--- config.mk ---
export PLATFORM = asap7
export DESIGN_NAME = muldiv_unit_flat
export DESIGN_NICKNAME = d
export VERILOG_FILES = /design/src/rtl/muldiv_unit_if.sv /design/src/rtl/muldiv_unit.sv /design/src/flat_wrapper.sv
export SDC_FILE = /design/constraint.sdc
export NUM_CORES = 1
export LEC_CHECK = 0
export ABC_CLOCK_PERIOD_IN_PS = 575
export CORE_MARGIN = 1.2
export CORE_UTILIZATION = 23
export CORNER = TC
export DETAILED_ROUTE_END_ITERATION = 10
export DONT_BUFFER_PORTS = 1
export PLACE_DENSITY = 0.42
export SYNTH_ARGS = -nofsm -noshare
export SYNTH_HDL_FRONTEND = slang
export SYNTH_SLANG_ARGS = --single-unit
--- constraint.sdc ---
# times in ps, capacitances in fF
create_clock -name clk -period 575 [get_ports clk]
set_input_delay 172.5 -clock clk [delete_from_list [all_inputs] [get_ports clk]]
set_output_delay 172.5 -clock clk [all_outputs]
set_load 1 [all_outputs]
--- src/rtl/muldiv_unit_if.sv ---
// Launch/result bundle between the EX stage and the iterative multiply/divide unit.
// The EX stage is the master; muldiv_unit is the slave.
interface muldiv_unit_if #(
    parameter int WIDTH = 32
);
    logic             start;
    logic [1:0]       op;
    logic [WIDTH-1:0] srca;
    logic [WIDTH-1:0] srcb;
    logic             hi_we;
    logic             lo_we;
    logic [WIDTH-1:0] wdata;
    logic             busy;
    logic             done;
    logic [WIDTH-1:0] hi;
    logic [WIDTH-1:0] lo;

    modport master (
        output start, op, srca, srcb, hi_we, lo_we, wdata,
        input  busy, done, hi, lo
    );

    modport slave (
        input  start, op, srca, srcb, hi_we, lo_we, wdata,
        output busy, done, hi, lo
    );
endinterface

--- src/rtl/muldiv_unit.sv ---
// Iterative MULT/MULTU/DIV/DIVU unit that owns the architectural HI/LO registers.
// One radix-2 step per cycle on operand magnitudes; signs are reapplied in FIX.
module muldiv_unit #(
    parameter int WIDTH = 32
) (
    input  logic          clk,
    input  logic          rst_n,
    muldiv_unit_if.slave  bus
);
    localparam int CW = $clog2(WIDTH);
    localparam logic [CW-1:0] LAST = CW'(WIDTH - 1);

    typedef enum logic [1:0] {
        IDLE,
        CALC,
        FIX
    } state_e;

    state_e           state_q;
    logic [CW-1:0]    count_q;
    logic [1:0]       op_q;
    logic             sa_q;
    logic             sb_q;
    logic [WIDTH-1:0] opnd_q;
    logic [WIDTH-1:0] acc_q;
    logic [WIDTH-1:0] shift_q;
    logic [WIDTH-1:0] hi_q;
    logic [WIDTH-1:0] lo_q;
    logic             done_q;

    logic             signedIn;
    logic [WIDTH-1:0] absA;
    logic [WIDTH-1:0] absB;
    logic [WIDTH:0]   mulSum;
    logic [WIDTH:0]   divShift;
    logic [WIDTH:0]   divTrial;
    logic             signedOp;
    logic [2*WIDTH-1:0] product;
    logic [2*WIDTH-1:0] productFix;
    logic [WIDTH-1:0] quotFix;
    logic [WIDTH-1:0] remFix;

    // op[0]==0 selects the signed variants (MULT, DIV).
    assign signedIn = ~bus.op[0];
    assign absA     = (signedIn && bus.srca[WIDTH-1]) ? -bus.srca : bus.srca;
    assign absB     = (signedIn && bus.srcb[WIDTH-1]) ? -bus.srcb : bus.srcb;

    assign mulSum   = {1'b0, acc_q} + (shift_q[0] ? {1'b0, opnd_q} : {(WIDTH+1){1'b0}});
    assign divShift = {acc_q, shift_q[WIDTH-1]};
    assign divTrial = divShift - {1'b0, opnd_q};

    assign signedOp   = ~op_q[0];
    assign product    = {acc_q, shift_q};
    assign productFix = (signedOp && (sa_q ^ sb_q)) ? -product : product;
    // A zero divisor leaves the dividend as remainder; only the quotient needs forcing.
    assign quotFix    = (opnd_q == '0) ? {WIDTH{1'b1}} :
                        ((signedOp && (sa_q ^ sb_q)) ? -shift_q : shift_q);
    assign remFix     = (signedOp && sa_q) ? -acc_q : acc_q;

    always_ff @(posedge clk or negedge rst_n) begin
        if (!rst_n) begin
            state_q <= IDLE;
            count_q <= '0;
            op_q    <= '0;
            sa_q    <= 1'b0;
            sb_q    <= 1'b0;
            opnd_q  <= '0;
            acc_q   <= '0;
            shift_q <= '0;
            hi_q    <= '0;
            lo_q    <= '0;
            done_q  <= 1'b0;
        end else begin
            done_q <= 1'b0;
            case (state_q)
                IDLE: begin
                    if (bus.start) begin
                        op_q    <= bus.op;
                        sa_q    <= bus.srca[WIDTH-1];
                        sb_q    <= bus.srcb[WIDTH-1];
                        acc_q   <= '0;
                        count_q <= '0;
                        // Divide keeps the divisor in opnd and shifts the dividend out as quotient.
                        if (bus.op[1]) begin
                            opnd_q  <= absB;
                            shift_q <= absA;
                        end else begin
                            opnd_q  <= absA;
                            shift_q <= absB;
                        end
                        state_q <= CALC;
                    end else begin
                        if (bus.hi_we) hi_q <= bus.wdata;
                        if (bus.lo_we) lo_q <= bus.wdata;
                    end
                end
                CALC: begin
                    if (op_q[1]) begin
                        if (!divTrial[WIDTH]) begin
                            acc_q <= divTrial[WIDTH-1:0];
                        end else begin
                            acc_q <= divShift[WIDTH-1:0];
                        end
                        shift_q <= {shift_q[WIDTH-2:0], ~divTrial[WIDTH]};
                    end else begin
                        acc_q   <= mulSum[WIDTH:1];
                        shift_q <= {mulSum[0], shift_q[WIDTH-1:1]};
                    end
                    count_q <= count_q + 1'b1;
                    if (count_q == LAST) begin
                        state_q <= FIX;
                    end
                end
                FIX: begin
                    if (op_q[1]) begin
                        hi_q <= remFix;
                        lo_q <= quotFix;
                    end else begin
                        hi_q <= productFix[2*WIDTH-1:WIDTH];
                        lo_q <= productFix[WIDTH-1:0];
                    end
                    done_q  <= 1'b1;
                    state_q <= IDLE;
                end
                default: state_q <= IDLE;
            endcase
        end
    end

    assign bus.busy = (state_q != IDLE);
    assign bus.done = done_q;
    assign bus.hi   = hi_q;
    assign bus.lo   = lo_q;
endmodule

--- src/flat_wrapper.sv ---
// flat-port wrapper written by rule: the top's interface ports become plain ports
module muldiv_unit_flat 
#(
    parameter int WIDTH = 32
)
  (clk, rst_n, bus_start, bus_op, bus_srca, bus_srcb, bus_hi_we, bus_lo_we, bus_wdata, bus_busy, bus_done, bus_hi, bus_lo);
  muldiv_unit_if #(.WIDTH(WIDTH)) bus_i ();
  input  logic clk;
  input  logic rst_n;
  input wire logic [$bits(bus_i.start)-1:0] bus_start;
  input wire logic [$bits(bus_i.op)-1:0] bus_op;
  input wire logic [$bits(bus_i.srca)-1:0] bus_srca;
  input wire logic [$bits(bus_i.srcb)-1:0] bus_srcb;
  input wire logic [$bits(bus_i.hi_we)-1:0] bus_hi_we;
  input wire logic [$bits(bus_i.lo_we)-1:0] bus_lo_we;
  input wire logic [$bits(bus_i.wdata)-1:0] bus_wdata;
  output wire logic [$bits(bus_i.busy)-1:0] bus_busy;
  output wire logic [$bits(bus_i.done)-1:0] bus_done;
  output wire logic [$bits(bus_i.hi)-1:0] bus_hi;
  output wire logic [$bits(bus_i.lo)-1:0] bus_lo;
  assign bus_i.start = bus_start;
  assign bus_i.op = bus_op;
  assign bus_i.srca = bus_srca;
  assign bus_i.srcb = bus_srcb;
  assign bus_i.hi_we = bus_hi_we;
  assign bus_i.lo_we = bus_lo_we;
  assign bus_i.wdata = bus_wdata;
  assign bus_busy = bus_i.busy;
  assign bus_done = bus_i.done;
  assign bus_hi = bus_i.hi;
  assign bus_lo = bus_i.lo;
  muldiv_unit #(.WIDTH(WIDTH)) u_core (.clk(clk), .rst_n(rst_n), .bus(bus_i));
endmodule
---- After elaboration in Yosys (flattened, before gate mapping) ----
Cells that the tools add are included.
operators by class
  reductions and logical operators ........ 14
  bitwise gates (word level) .............. 4
  muxes and demuxes ....................... 30
  $add $sub $neg .......................... 8
  equal/unequal tests ..................... 8
operator list
  operator               number
  $mux W32               19
  $pmux W32 S2           4
  $neg A32 Y32           4
  $mux W64               1
  $neg A64 Y64           1
  $add A32 B33 Y33       1
  $sub A33 B32 Y33       1
  $logic_not A32 Y1      1
  $pmux W5 S2            1
  $ne A2 B2 Y1 const B   4
  $reduce_and A2 Y1      3
  $reduce_and A3 Y1      2
  $reduce_bool A2 Y1     3
  $add A5 B1 Y5 const B  1
  $eq A5 B5 Y1 const B   1
  $mux W5                1
  $logic_and A1 B1 Y1    4
  $mux W2                2
  $pmux W2 S2            1
  $not A1 Y1             3
  $eq A2 B1 Y1 const B   1
  $eq A2 B2 Y1 const B   1
  $logic_not A2 Y1       1
  $ne A2 B1 Y1 const B   1
  2 further kinds        2
storage, ports and cells
  word-level logic and storage cells ...... 75
  flip-flop bits (word level) ............. 172

---- Logic depth before layout (Yosys ltp) ----
Gate-level depths: netlist (run 1).
  depth in word-level cells ............... 6
  depth in mapped cells ................... 18
  mapped depth without buffers ............ 12

---- Least setup slack after synthesis (run 1) ----
Ideal clock, no wire load.
  path kind ............................... flip-flop to flip-flop
  start point ............................. reg u_core.shift_q[0]
  end point ............................... reg u_core.acc_q[29]
  path buffers ............................ 6
  setup time .............................. 19.0 ps
  cell stages (with the launch flop) ...... 19
  arrival time ............................ 611.7 ps
  period minus slack after synthesis ...... 630.7 ps
  slack ................................... -55.7 ps
  path through ............................ DFFASRHQNx1 > BUFx2 > BUFx2 > BUFx2 > BUFx2 > BUFx2 > BUFx2 > OR2x2 > FAx1 > INVx1 > AO21x1 > OA33x2 > AOI21x1 > OA211x2 > OA211x2 > AO221x1 > XOR2x2 > AO32x1 > AO31x2
on the way
  longest elaborated chain between the ends .. 4
ends and longest elaborated chain
  element                 line                text
  from (decl)             muldiv_unit.sv:26   logic [WIDTH-1:0] shift_q;
  from (signal assigned)  muldiv_unit.sv:86   shift_q <= absA;
  from (signal assigned)  muldiv_unit.sv:89   shift_q <= absB;
  from (signal assigned)  muldiv_unit.sv:104  shift_q <= {shift_q[WIDTH-2:0], ~divTrial[WIDTH]};
  $mux W32                muldiv_unit.sv:48   assign mulSum = {1'b0, acc_q} + (shift_q[0] ? {1'b0, opnd_q} : {(WIDTH+1){1'b0}});
  $add A32 B33 Y33        muldiv_unit.sv:48
  $mux W32                muldiv_unit.sv:98   if (op_q[1]) begin
  $pmux W32 S2            muldiv_unit.sv:75   case (state_q)
  to (signal assigned)    muldiv_unit.sv:100  acc_q <= divTrial[WIDTH-1:0];
  to (signal assigned)    muldiv_unit.sv:102  acc_q <= divShift[WIDTH-1:0];
  to (signal assigned)    muldiv_unit.sv:106  acc_q <= mulSum[WIDTH:1];
  to (decl)               muldiv_unit.sv:25   logic [WIDTH-1:0] acc_q;
No other way between the ends.
A chain may end at the register's enable or synchronous reset.

---- Worst setup path after layout (run 1) ----
  start point ............................. reg u_core.opnd_q[0]
  end point ............................... reg u_core.acc_q[29]
on the way
  longest elaborated chain between the ends .. 4
  elaborated cells between the ends (all ways) .. 6
  classes of those cells .................. add/sub: 2; mux: 4
ends and longest elaborated chain
  element                                              line                                  text
  from (decl)                                          muldiv_unit.sv:24                     logic [WIDTH-1:0] opnd_q;
  from (signal assigned)                               muldiv_unit.sv:85                     opnd_q <= absB;
  from (signal assigned)                               muldiv_unit.sv:88                     opnd_q <= absA;
  $mux W32 / $sub A33 B32 Y33 (equally long branches)  muldiv_unit.sv:48, muldiv_unit.sv:50
  $add A32 B33 Y33 / $mux W32 (equally long branches)  muldiv_unit.sv:48, muldiv_unit.sv:99
  $mux W32 (*)                                         muldiv_unit.sv:98
  $pmux W32 S2 (*)                                     muldiv_unit.sv:75
Every way passes the cells marked *; elsewhere a longest branch is shown, timed or not.

==> results.md, run 1 <==
* FF+latch count, synth at roughly 170
* P&R area growth vs syn at 8.47%
* Crit path cell chain: BUFx3, OR3x1, FAx1, INVx1, AO21x1, OA33x2, AOI21x1, OA211x2, OA211x2, AO221x1, XOR2x2, AO32x1, AO31x2
* Hold slack final at between 60 and 70 ps
* GRT overflow at 0
* FF/Latch Area at roughly 65 µm²
* Die ar. at 0.00141 mm²
* Post-Place Cells at about 2700
* Design Power at ~5.3 mW
* Via/cell ratio at between 8 and 9
* Crit Path Max Fanout at 5
* CTS tree: done
* N_diodes at 0
* Iter 0 DRT Violations at about 630
* Final WS setup at between 50 and 60 ps
* Worst VDD drop at just under 4000 µV
* DRC at 0
* Setup Viol. Count Final at 0
* Via count at ~23000
* # rows at approximately 130
* Commonest non-fill, non-tap cell in the layout: AO21x1
* Drt first pass iters at 4
* RSZ-0062 raised after global routing: no
* Place WS at approximately 1.6 ps
* CORE AREA at between 0.001 and 0.0015 mm²
* CP max-delay cell: DFFASRHQNx1
* Register area share after synthesis at between 20 and 25%
* Total number of yosys warnings at 1
* Async set-reset flop share out of synthesis at between 90% and 100%
* Final Hold Violating Endpoints at 0
* Sw Share at about 44%
* P_leak at around 220 nW
* Hold-fix buffers at CTS at 0
* Psw at approximately 2.3 mW
* Initial Utilization at 23.3%
* Die width at ~38 µm
* Routed Antenna Nets at 0
* Worst Path Arrival at around 600 ps
* Root Buffer: BUFx8
* Share of layout cells above drive strength 1 at between 30% and 40%
* Slew margin rel. at -7.91%
* Final core utilization at 25.3%
* Mean area per synthesized cell at 0.123 µm²
* Status: complete, but fails checks
* Fin crit share at 91.1%
* Pint at between 2 and 3 mW
* Fin cells at between 2000 and 3000
* Critical path type: register to register
* Dpl hpwl at 7850 µm
* Multi-input gate area at slightly below 200 µm²
* Failing checks: max-slew violations
* Top cell by count, worst path: OA211x2
* Clock slew at reported path FFs at roughly 15 ps
* Worst path max stage delay at approximately 60 ps
* Synth Instances at 2318
* Filler cells at 5475
* Slew @ Worst Pin at between 300 and 400 ps
* Hold Path Class: register to register
* Post-CTS Repair Setup Buffers at 0
* Num CTS Buffers at 17
* P per Cell Area at approximately 17000 mW/mm²
* Primary FF master, synth: DFFASRHQNx1
* Post-route clock skew at a little under 10 ps
* Clock network fraction of design power at under 10%
* Commonest cells after routing, fill and taps aside: 248 x AO21x1, 214 x XNOR2x2, 175 x AND2x2, 174 x INVx1
* First-pass GRT wire length at approximately 14000 µm
* Fin crit period at roughly 520 ps
* Total GRT Usage at between 8 and 9%
* Vias in the first global route at between 20000 and 25000
* CP startpoint kind: register
* MaxCap Viol Count at 0
* IO Port Bufs at 0
* Fin. max-slew vios at 23
* Bufs on Longest Clock Path at 2
* Post-cts resize count at 0
* Worst-Skew Late Latency at around 90 ps
* CP Capture Type: register
* Post-Syn Area at around 280 µm²
* GP Congestion at 0.594
* Die height at about 38 µm
* Routed len/inst at around 3.6 µm
* Net count, final at about 2500
* H-tree depth at 4
* Clock sinks at 172
* Worst EP required at 642 ps
* Fmax at between 1.5 and 2 GHz
* DRT Wirelength at between 10000 and 15000 µm
* Largest net degree at the start of global routing at between 100 and 150
* Combinational Power Share at approximately three quarters
* Reg power frac at 16.6%
* I/O pin count at about 170
* Post-synth cell types at 40
## sequential cells by signal, indices dropped and copies added, names as in the netlist
name / count
u_core.op_q: 2
u_core.bus.lo: 32
u_core.count_q: 5
u_core.state_q: 2
u_core.sb_q: 1
u_core.bus.done: 1
u_core.opnd_q: 32
u_core.acc_q: 32
u_core.shift_q: 32
u_core.sa_q: 1
u_core.bus.hi: 32
## power groups by stage
stage / registers, mW / logic [mW] / clock network (mW)
2_1_floorplan: 0.771 / 3.45 / 0
3_3_place_gp: 0.884 / 3.95 / 0
3_5_place_dp: 0.884 / 3.96 / 0
4_1_cts: 0.876 / 3.97 / 0.427
5_1_grt: 0.893 / 4.14 / 0.440
6_report: 0.878 / 3.98 / 0.421
## final cells by class
type	count	share of cell area, %
clock buffer	19	1.84
tap	323	3.05
clock inverter	13	0.958
inverter	177	2.52
timing repair buffer	121	3.94
multi-input combinational	1781	64.2
tie	172	2.43
sequential	172	21.1
## cells by family (layout without fill, tap and decap cells)
logic type / count (synthesis) / count (layout) / share of synthesized area [%]
AND/OR/NAND/NOR: 765 / 765 / 24.5
AO/OA/AOI/OAI: 713 / 713 / 28.3
buffers and inverters: 364 / 330 / 7.50
XOR/XNOR: 270 / 270 / 15.2
flip-flops: 172 / 172 / 22.9
adder cells (fa/ha/maj): 33 / 33 / 1.57
other: 1 / 172 / 0.0154
## metal layers
metal  global-route usage, %  vias to the layer above  routed length (µm)
M1                         -                     8181                   -
M2                      20.2                    13800                4270
M3                      16.1                     1373                4660
M4                      2.40                      144                 817
M5                      1.74                        2                 243
M6                         0                        0                  17
M7                         0                        -                   0
## final timing paths
path | start | to | slack [ps] | cells past startpoint
hold / removal | u_core.count_q[4] | u_core.count_q[4] | 63 | 1
min in group asynchronous | rst_n | u_core.bus.hi[4] | 77 | 1
max in group asynchronous | rst_n | u_core.shift_q[22] | 325 | 3
setup reg to reg | u_core.opnd_q[0] | u_core.acc_q[29] | 51 | 13
hold reg to reg | u_core.count_q[4] | u_core.count_q[4] | 63 | 1
setup / recovery | u_core.opnd_q[0] | u_core.acc_q[29] | 51 | 13
## worst max-delay path, delay by kind of cell (launching register included)
kind	cells	cell delay, ps
AOI/OAI and AO/OA	8	275
xor gates and xnor gates	1	25
adders and majority gates	1	42
buffers and inverters	2	53
DFF	1	61
and+or+nand+nor	1	44
## cells in the mapped netlist, types with 6 or more instances
cell	count	area, µm²
XNOR2x2	214	34.3
OA22x2	36	5.25
DFFASRHQNx1	172	65.2
AO32x1	36	4.20
OAI22x1	6	0.875
AO22x1	16	2.10
INVx1	177	7.74
XOR2x2	56	8.98
OA211x2	95	11.1
OR5x1	11	1.28
AND2x2	175	15.3
AO221x1	23	3.35
AND3x1	82	7.17
AO31x2	6	1.40
AOI211x1	12	2.10
BUFx2	187	13.6
OR2x2	41	3.59
OR4x1	25	2.55
AND4x1	39	3.98
NOR2x1	123	10.8
OA31x2	6	1.31
AOI22x1	10	1.46
AO222x2	17	2.97
AND5x1	16	1.87
AOI21x1	45	5.25
OA21x2	111	11.3
OR3x1	78	6.82
OAI21x1	33	3.85
NAND3x1	11	1.76
NAND2x1	159	13.9
MAJx2	31	4.07
AO21x1	249	21.8
## per-stage QoR
step | instance area [µm²] | setup TNS (ps)
after global routing | 309 | 0
after detailed placement | 300 | 0
after CTS | 309 | 0
final | 309 | 0
after global placement | 299 | 0
after floorplan | 293 | -1.98
No activity file was read; power rests on OpenSTA's default activity.
==> run 2: changes to the inputs <==
- ABC_CLOCK_PERIOD_IN_PS: 575 -> 550
- PLACE_DENSITY: 0.42 -> 0.41
- clock period: 575 -> 550 ps (I/O delays scaled with it)
==> run 2 against run 1 <==
The run now ends clean; die area did not move; clock power rose by 5%; critical path type unchanged; count of clock-buffer cells in the layout fell by 1; via count fell by 0.52%; largest cell class unchanged; worst setup slack got worse by 26 ps; routed wire length rose by 0.57%; total power rose by 4.5%; hold slack got worse by 1.4 ps; sequential share of layout area barely moved; non-clock buffer count rose by 7; sequential power rose by 5.2%.
==> results.md, run 2 (synthesis results as in run 1) <==
* Worst path bufs/invs at 3 (+1)
* Worst R2R Setup Slack at 25 ps (-26 ps)
* Initial Utilization at 23.3% (unchanged)
* Routed len/inst at 3.62 µm (+0.32%)
* Fin. max-slew vios at 0 (-100%)
* MaxCap Viol Count at 0 (unchanged)
* Iter 0 DRT Violations at 487 (-23%)
* RR Endpoint: u_core.acc_q[29]
* DRT Wirelength at 10100 µm (+0.57%)
* Die height at 37.6 µm (unchanged)
* DR WL M3 at 4710 µm (+0.97%)
* Total GRT Usage at 8.39% (+0.090 points)
* P_leak at 223 nW (about the same)
* P per Cell Area at 17800 mW/mm² (+4.3%)
* Commonest non-fill, non-tap cell in the layout: AO21x1
* Share of layout cells above drive strength 1 at 39.1% (+0.17 points)
* Worst-Skew Late Latency at 88 ps (about the same)
* Setup Viol. Count Final at 0 (unchanged)
* N_diodes at 0 (unchanged)
* Die ar. at 0.00141 mm² (unchanged)
* Worst hold start: u_core.count_q[4]
* Root Buffer: BUFx8
* I/O pin count at 169 (unchanged)
* Crit Path Max Fanout at 16 (+11)
* Via count at 23300 (-0.52%)
* Worst Hold End: u_core.count_q[4]
* Dpl hpwl at 7870 µm (+0.30%)
* Hold slack final at 61.7 ps (-1.38 ps)
* Clock slew at reported path FFs at 16 ps (about the same)
* Final core utilization at 25.3% (+0.038 points)
* Hold-fix buffers at CTS at 0 (unchanged)
* Post-route clock skew at 9.99 ps (+0.185 ps)
* Vias in the first global route at 20300 (+1.3%)
* CP delay by family, top: compound AO/OA/AOI/OAI gates
* IO Port Bufs at 0 (unchanged)
* GP Congestion at 0.579 (-2.6%)
* Final Hold Violating Endpoints at 0 (unchanged)
* Num CTS Buffers at 17 (unchanged)
* Post-cts resize count at 0 (unchanged)
* Die width at 37.6 µm (unchanged)
* Post-CTS Repair Setup Buffers at 0 (unchanged)
* Crit path cell chain: BUFx6f, INVx1, BUFx3, OA211x2, AO21x1, OR3x1, OA211x2, AO221x1, XOR2x2, AO32x1, AO31x2
* Via/cell ratio at 8.38 (-0.77%)
* Fin crit period at 525 ps (+0.976 ps)
* P&R area growth vs syn at 8.63%
* CP Capture Type: register
* Drt first pass iters at 4 (unchanged)
* Clock sinks at 172 (unchanged)
* Routed Antenna Nets at 0 (unchanged)
* FF/Latch Area at 65.2 µm² (unchanged)
* Critical path type: register to register
* CTS tree: done
* WL M2 at 4110 µm (-3.8%)
* First-pass GRT wire length at 14000 µm (+1.0%)
* Filler cells at 5526 (+0.93%)
* H-tree depth at 4 (unchanged)
* Design Area, Final at 309 µm² (+0.15%)
* Slew margin rel. at 4.40% (+12 points)
* Largest net degree at the start of global routing at 99 (-8.3%)
* Top cell by count, worst path: OA211x2
* R2r startpoint: u_core.shift_q[0]
* GRT overflow at 0 (unchanged)
* CP startpoint kind: register
* CORE AREA at 0.00122 mm² (unchanged)
* R2R cell count at 11 (-2)
* Net count, final at 2554 (+0.27%)
* Fin crit share at 95.4% (+4.3 points)
* WHS Path Cells at 1 (unchanged)
* Slew @ Worst Pin at 306 ps (-39.4 ps)
* DRC at 0 (unchanged)
* Status: complete, no violations
* Dpl cell area at 300 µm² (+0.18%)
* RSZ-0062 raised after global routing: no
* Commonest cells after routing, fill and taps aside: 248 x AO21x1, 214 x XNOR2x2, 175 x AND2x2, 174 x INVx1
* CP max-delay cell: DFFASRHQNx1
* Hold Path Class: register to register
* DR WL M4 at 946 µm (+16%)
* Worst path max stage delay at 79 ps (+18 ps)
* Multi-input gate area at 198 µm² (unchanged)
* Worst Path Arrival at 592 ps (about the same)
* Sum Neg Setup Slack at 0 ps (unchanged)
* Worst EP required at 617 ps (-25 ps)
* Fmax at 1.91 GHz (-0.19%)
* Bufs on Longest Clock Path at 2 (unchanged)
* # rows at 129 (unchanged)
* Worst VDD drop at 4110 µV (+5.4%)
==> run 2: cell count changes in the layout (fill, tap and decap cells not counted) <==
cell	before	now
BUFx3	109	116
BUFx24	3	1
CKINVDCx10	1	3
CKINVDCx5p33	2	4
CKINVDCx8	3	1
BUFx2	0	1
BUFx6f	9	10
BUFx8	2	1
INVx11	0	1
INVx4	2	1
INVx6	2	1
==> run 2: report_power, final <==
part | leakage, nW | internal, mW | switching, mW
clock | 11.1 | 0.231 | 0.210
sequential | 30.0 | 0.661 | 0.263
combinational | 181 | 2.18 | 1.97
total | 223 | 3.08 | 2.44
==> run 2: worst max path at each step <==
stage | depth (start not counted) | to | slack, ps | from
3_3_place_gp | 10 | u_core.shift_q[25] | -19 | bus_srcb[4]
5_1_grt | 11 | u_core.acc_q[29] | 11 | u_core.shift_q[0]
4_1_cts | 11 | u_core.acc_q[29] | 30 | u_core.shift_q[0]
6_report | 11 | u_core.acc_q[29] | 25 | u_core.shift_q[0]
2_1_floorplan | 10 | u_core.shift_q[30] | -7 | bus_srca[1]
3_5_place_dp | 10 | u_core.shift_q[25] | -20 | bus_srcb[4]
==> run 2: final cells by class <==
class | count | area share [%]
Inverter | 177 | 2.52
Tie cell | 172 | 2.43
Sequential cell | 172 | 21.1
Timing Repair Buffer | 128 | 3.96
Multi-Input combinational cell | 1781 | 64.1
Clock buffer | 18 | 1.74
Clock inverter | 14 | 1.18
Tap cell | 323 | 3.04
==> run 2: routing by layer <==
layer / global-route usage [%] / share of wire, %
M2: 19.6 / 41
M3: 16.4 / 47
M4: 2.79 / 9.4
M5: 2.16 / 3.0
M6: 0.0132 / 0.020
M7: 0 / 0
==> run 2: per-stage QoR <==
step           setup slack [ps]  power (mW)  std cells
6_report                   25.3        5.52       2785
5_1_grt                    11.3        5.73       2785
4_1_cts                    30.1        5.52       2785
3_5_place_dp              -19.8        5.07       2753
3_3_place_gp              -19.2        5.07       2753
2_1_floorplan             -7.26        4.41       2489
==> run 2: worst reg2reg max path, stage by stage, from the launching register on <==
cell,delay [ps]
DFFASRHQNx1,79
BUFx6f,36
INVx1,54
BUFx3,43
OA211x2,46
AO21x1,36
OR3x1,39
OA211x2,40
AO221x1,43
XOR2x2,38
AO32x1,27
AO31x2,27
==> run 3: changes to the inputs <==
- CORE_MARGIN: 1.2 -> 2
- RECOVER_POWER: not set -> 100
==> run 3 against run 2 <==
The flow now finishes with violations (max-capacitance violations, max-slew violations); critical path depth increased by 1; critical endpoint unchanged; sequential share of layout area about the same; final cell count increased by 0.11%; maximum frequency decreased by 0.66%; clock power increased by 1%; count of clock-buffer cells in the layout decreased by 1; worst setup slack got worse by 3.5 ps; clock skew increased by 3.0 ps; first-iteration DRC count increased by 8.2%.
==> results.md, run 3 (synthesis results as in run 1) <==
* Root Buffer: BUFx8
* Commonest non-fill, non-tap cell in the layout: AO21x1
* CP max-delay cell: DFFASRHQNx1
* Post-cts resize count at 0 (unchanged)
* Num CTS Buffers at 17 (unchanged)
* DRC at 0 (unchanged)
* Vias in the first global route at 19900 (-1.8%)
* Design Power at 5.54 mW (+0.39%)
* Bufs on Longest Clock Path at 2 (unchanged)
* # rows at 129 (unchanged)
* Total GRT Usage at 7.69% (-0.70 points)
* Net count, final at 2557 (+0.12%)
* CP startpoint kind: register
* Fin crit share at 96.0% (+0.64 points)
* Die width at 39.2 µm (+4.3%)
* Crit path cell chain: BUFx2, BUFx6f, AO21x1, AND3x1, OR3x1, AO211x2, OA31x2, OA211x2, AO221x1, XOR2x2, AO32x1, AO31x2
* Hold-fix buffers at CTS at 0 (unchanged)
* RSZ-0062 raised after global routing: no
* Via count at 23400 (+0.14%)
* Slew margin rel. at -81.1% (-85 points)
* GRT overflow at 0 (unchanged)
* DRT Wirelength at 10200 µm (+1.0%)
* Die ar. at 0.00154 mm² (+8.7%)
* N_diodes at 0 (unchanged)
* Die height at 39.2 µm (+4.3%)
* P&R area growth vs syn at 8.41%
* Post-route clock skew at 13.0 ps (+3.01 ps)
* Via/cell ratio at 8.39 (about the same)
* Routed Antenna Nets at 0 (unchanged)
* P per Cell Area at 17900 mW/mm² (+0.60%)
* P_leak at 221 nW (-0.66%)
* Fin. max-slew vios at 102 (+102)
* Final core utilization at 25.3% (-0.052 points)
* CP Capture Type: register
* Fin crit period at 528 ps (+3.49 ps)
* Status: complete, but fails checks
* Routed len/inst at 3.65 µm (+0.91%)
* Worst R2R Setup Slack at 22 ps (-3 ps)
* H-tree depth at 4 (unchanged)
* Worst VDD drop at 4060 µV (-1.1%)
* Dpl hpwl at 7950 µm (+0.90%)
* I/O pin count at 169 (unchanged)
* Iter 0 DRT Violations at 527 (+8.2%)
* Worst path max stage delay at 76 ps (-3 ps)
* Final Hold Violating Endpoints at 0 (unchanged)
* Post-CTS Repair Setup Buffers at 0 (unchanged)
* First-pass GRT wire length at 14000 µm (-0.11%)
* GP Congestion at 0.586 (+1.3%)
* Largest net degree at the start of global routing at 170 (+72%)
* Fmax at 1.89 GHz (-0.66%)
* CTS tree: done
* Setup Viol. Count Final at 0 (unchanged)
* Failing checks: max-capacitance violations, max-slew violations
* Clock sinks at 172 (unchanged)
* IO Port Bufs at 0 (unchanged)
* Hold Path Class: input pin to async pin
* Crit Path Max Fanout at 39 (+23)
* Drt first pass iters at 4 (unchanged)
* Worst EP required at 619 ps (+2 ps)
* Worst Path Arrival at 597 ps (+6 ps)
* Clock slew at reported path FFs at 15 ps (about the same)
* Slew @ Worst Pin at 579 ps (+274 ps)
* Worst-Skew Late Latency at 90 ps (+2 ps)
* Commonest cells after routing, fill and taps aside: 249 x AO21x1, 214 x XNOR2x2, 175 x INVx1, 175 x AND2x2
* Initial Utilization at 23.3% (unchanged)
* CORE AREA at 0.00122 mm² (unchanged)
* MaxCap Viol Count at 1 (+1)
* Share of layout cells above drive strength 1 at 39.1% (about the same)
* Critical path type: register to register
==> run 3: changes by cell type in the layout (fill, tap and decap cells not counted), moves of 2 or more <==
cell    delta
BUFx2     +13
INVx6      +2
BUFx3      -6
BUFx6f     -4
==> run 3: per-stage QoR <==
step	instances	TNS [ps]	hold slack [ps]	instance area (µm²)	setup slack (ps)
floorplan	2489	-28.9	60.1	293	-7.26
global placement	2754	-83.1	63.2	300	-21.0
detailed placement	2754	-88.9	62.4	300	-23.2
CTS	2786	0	42.1	309	31.8
global route	2788	0	44.1	309	6.09
finish	2788	0	52.9	309	21.8
==> run 3: layout make-up <==
class | count | area, µm²
tap | 323 | 9.42
fill | 5531 | 914
clock inverter | 15 | 3.63
timing repair buffer | 131 | 11.7
multi-input combinational | 1781 | 198
clock buffer | 17 | 5.31
sequential | 172 | 65.2
inverter | 177 | 7.77
tie | 172 | 7.52
==> run 3: routing by layer <==
metal / GRT usage, % / routed length (µm) / vias to the layer above
M1: - / - / 8201
M2: 18.3 / 4210 / 13700
M3: 14.9 / 4740 / 1342
M4: 2.50 / 945 / 163
M5: 1.74 / 277 / 0
M6: 0 / 0 / 0
M7: 0 / 0 / -
==> run 3: final timing paths <==
path | from | to | cells past startpoint
max in group asynchronous | rst_n | u_core.opnd_q[23] | 3
min | rst_n | u_core.bus.hi[2] | 0
max | u_core.shift_q[0] | u_core.acc_q[29] | 12
max reg2reg | u_core.shift_q[0] | u_core.acc_q[29] | 12
min reg2reg | u_core.count_q[4] | u_core.count_q[4] | 1
min in group clk | u_core.count_q[4] | u_core.count_q[4] | 1
==> run 3: worst max-delay path, delay by kind of cell (launching register included) <==
family / cells / cell delay [ps]
AOI/OAI and AO/OA: 7 / 226
buffers and inverters: 2 / 96
DFF: 1 / 76
and+or+nand+nor: 2 / 63
xor gates and xnor gates: 1 / 37
==> run 3: power breakdown <==
part,switching [mW],internal [mW],total [mW],leakage (nW)
clock network,0.213,0.232,0.445,11.4
registers,0.256,0.662,0.918,30.0
logic,1.98,2.19,4.18,180
total,2.45,3.09,5.54,221
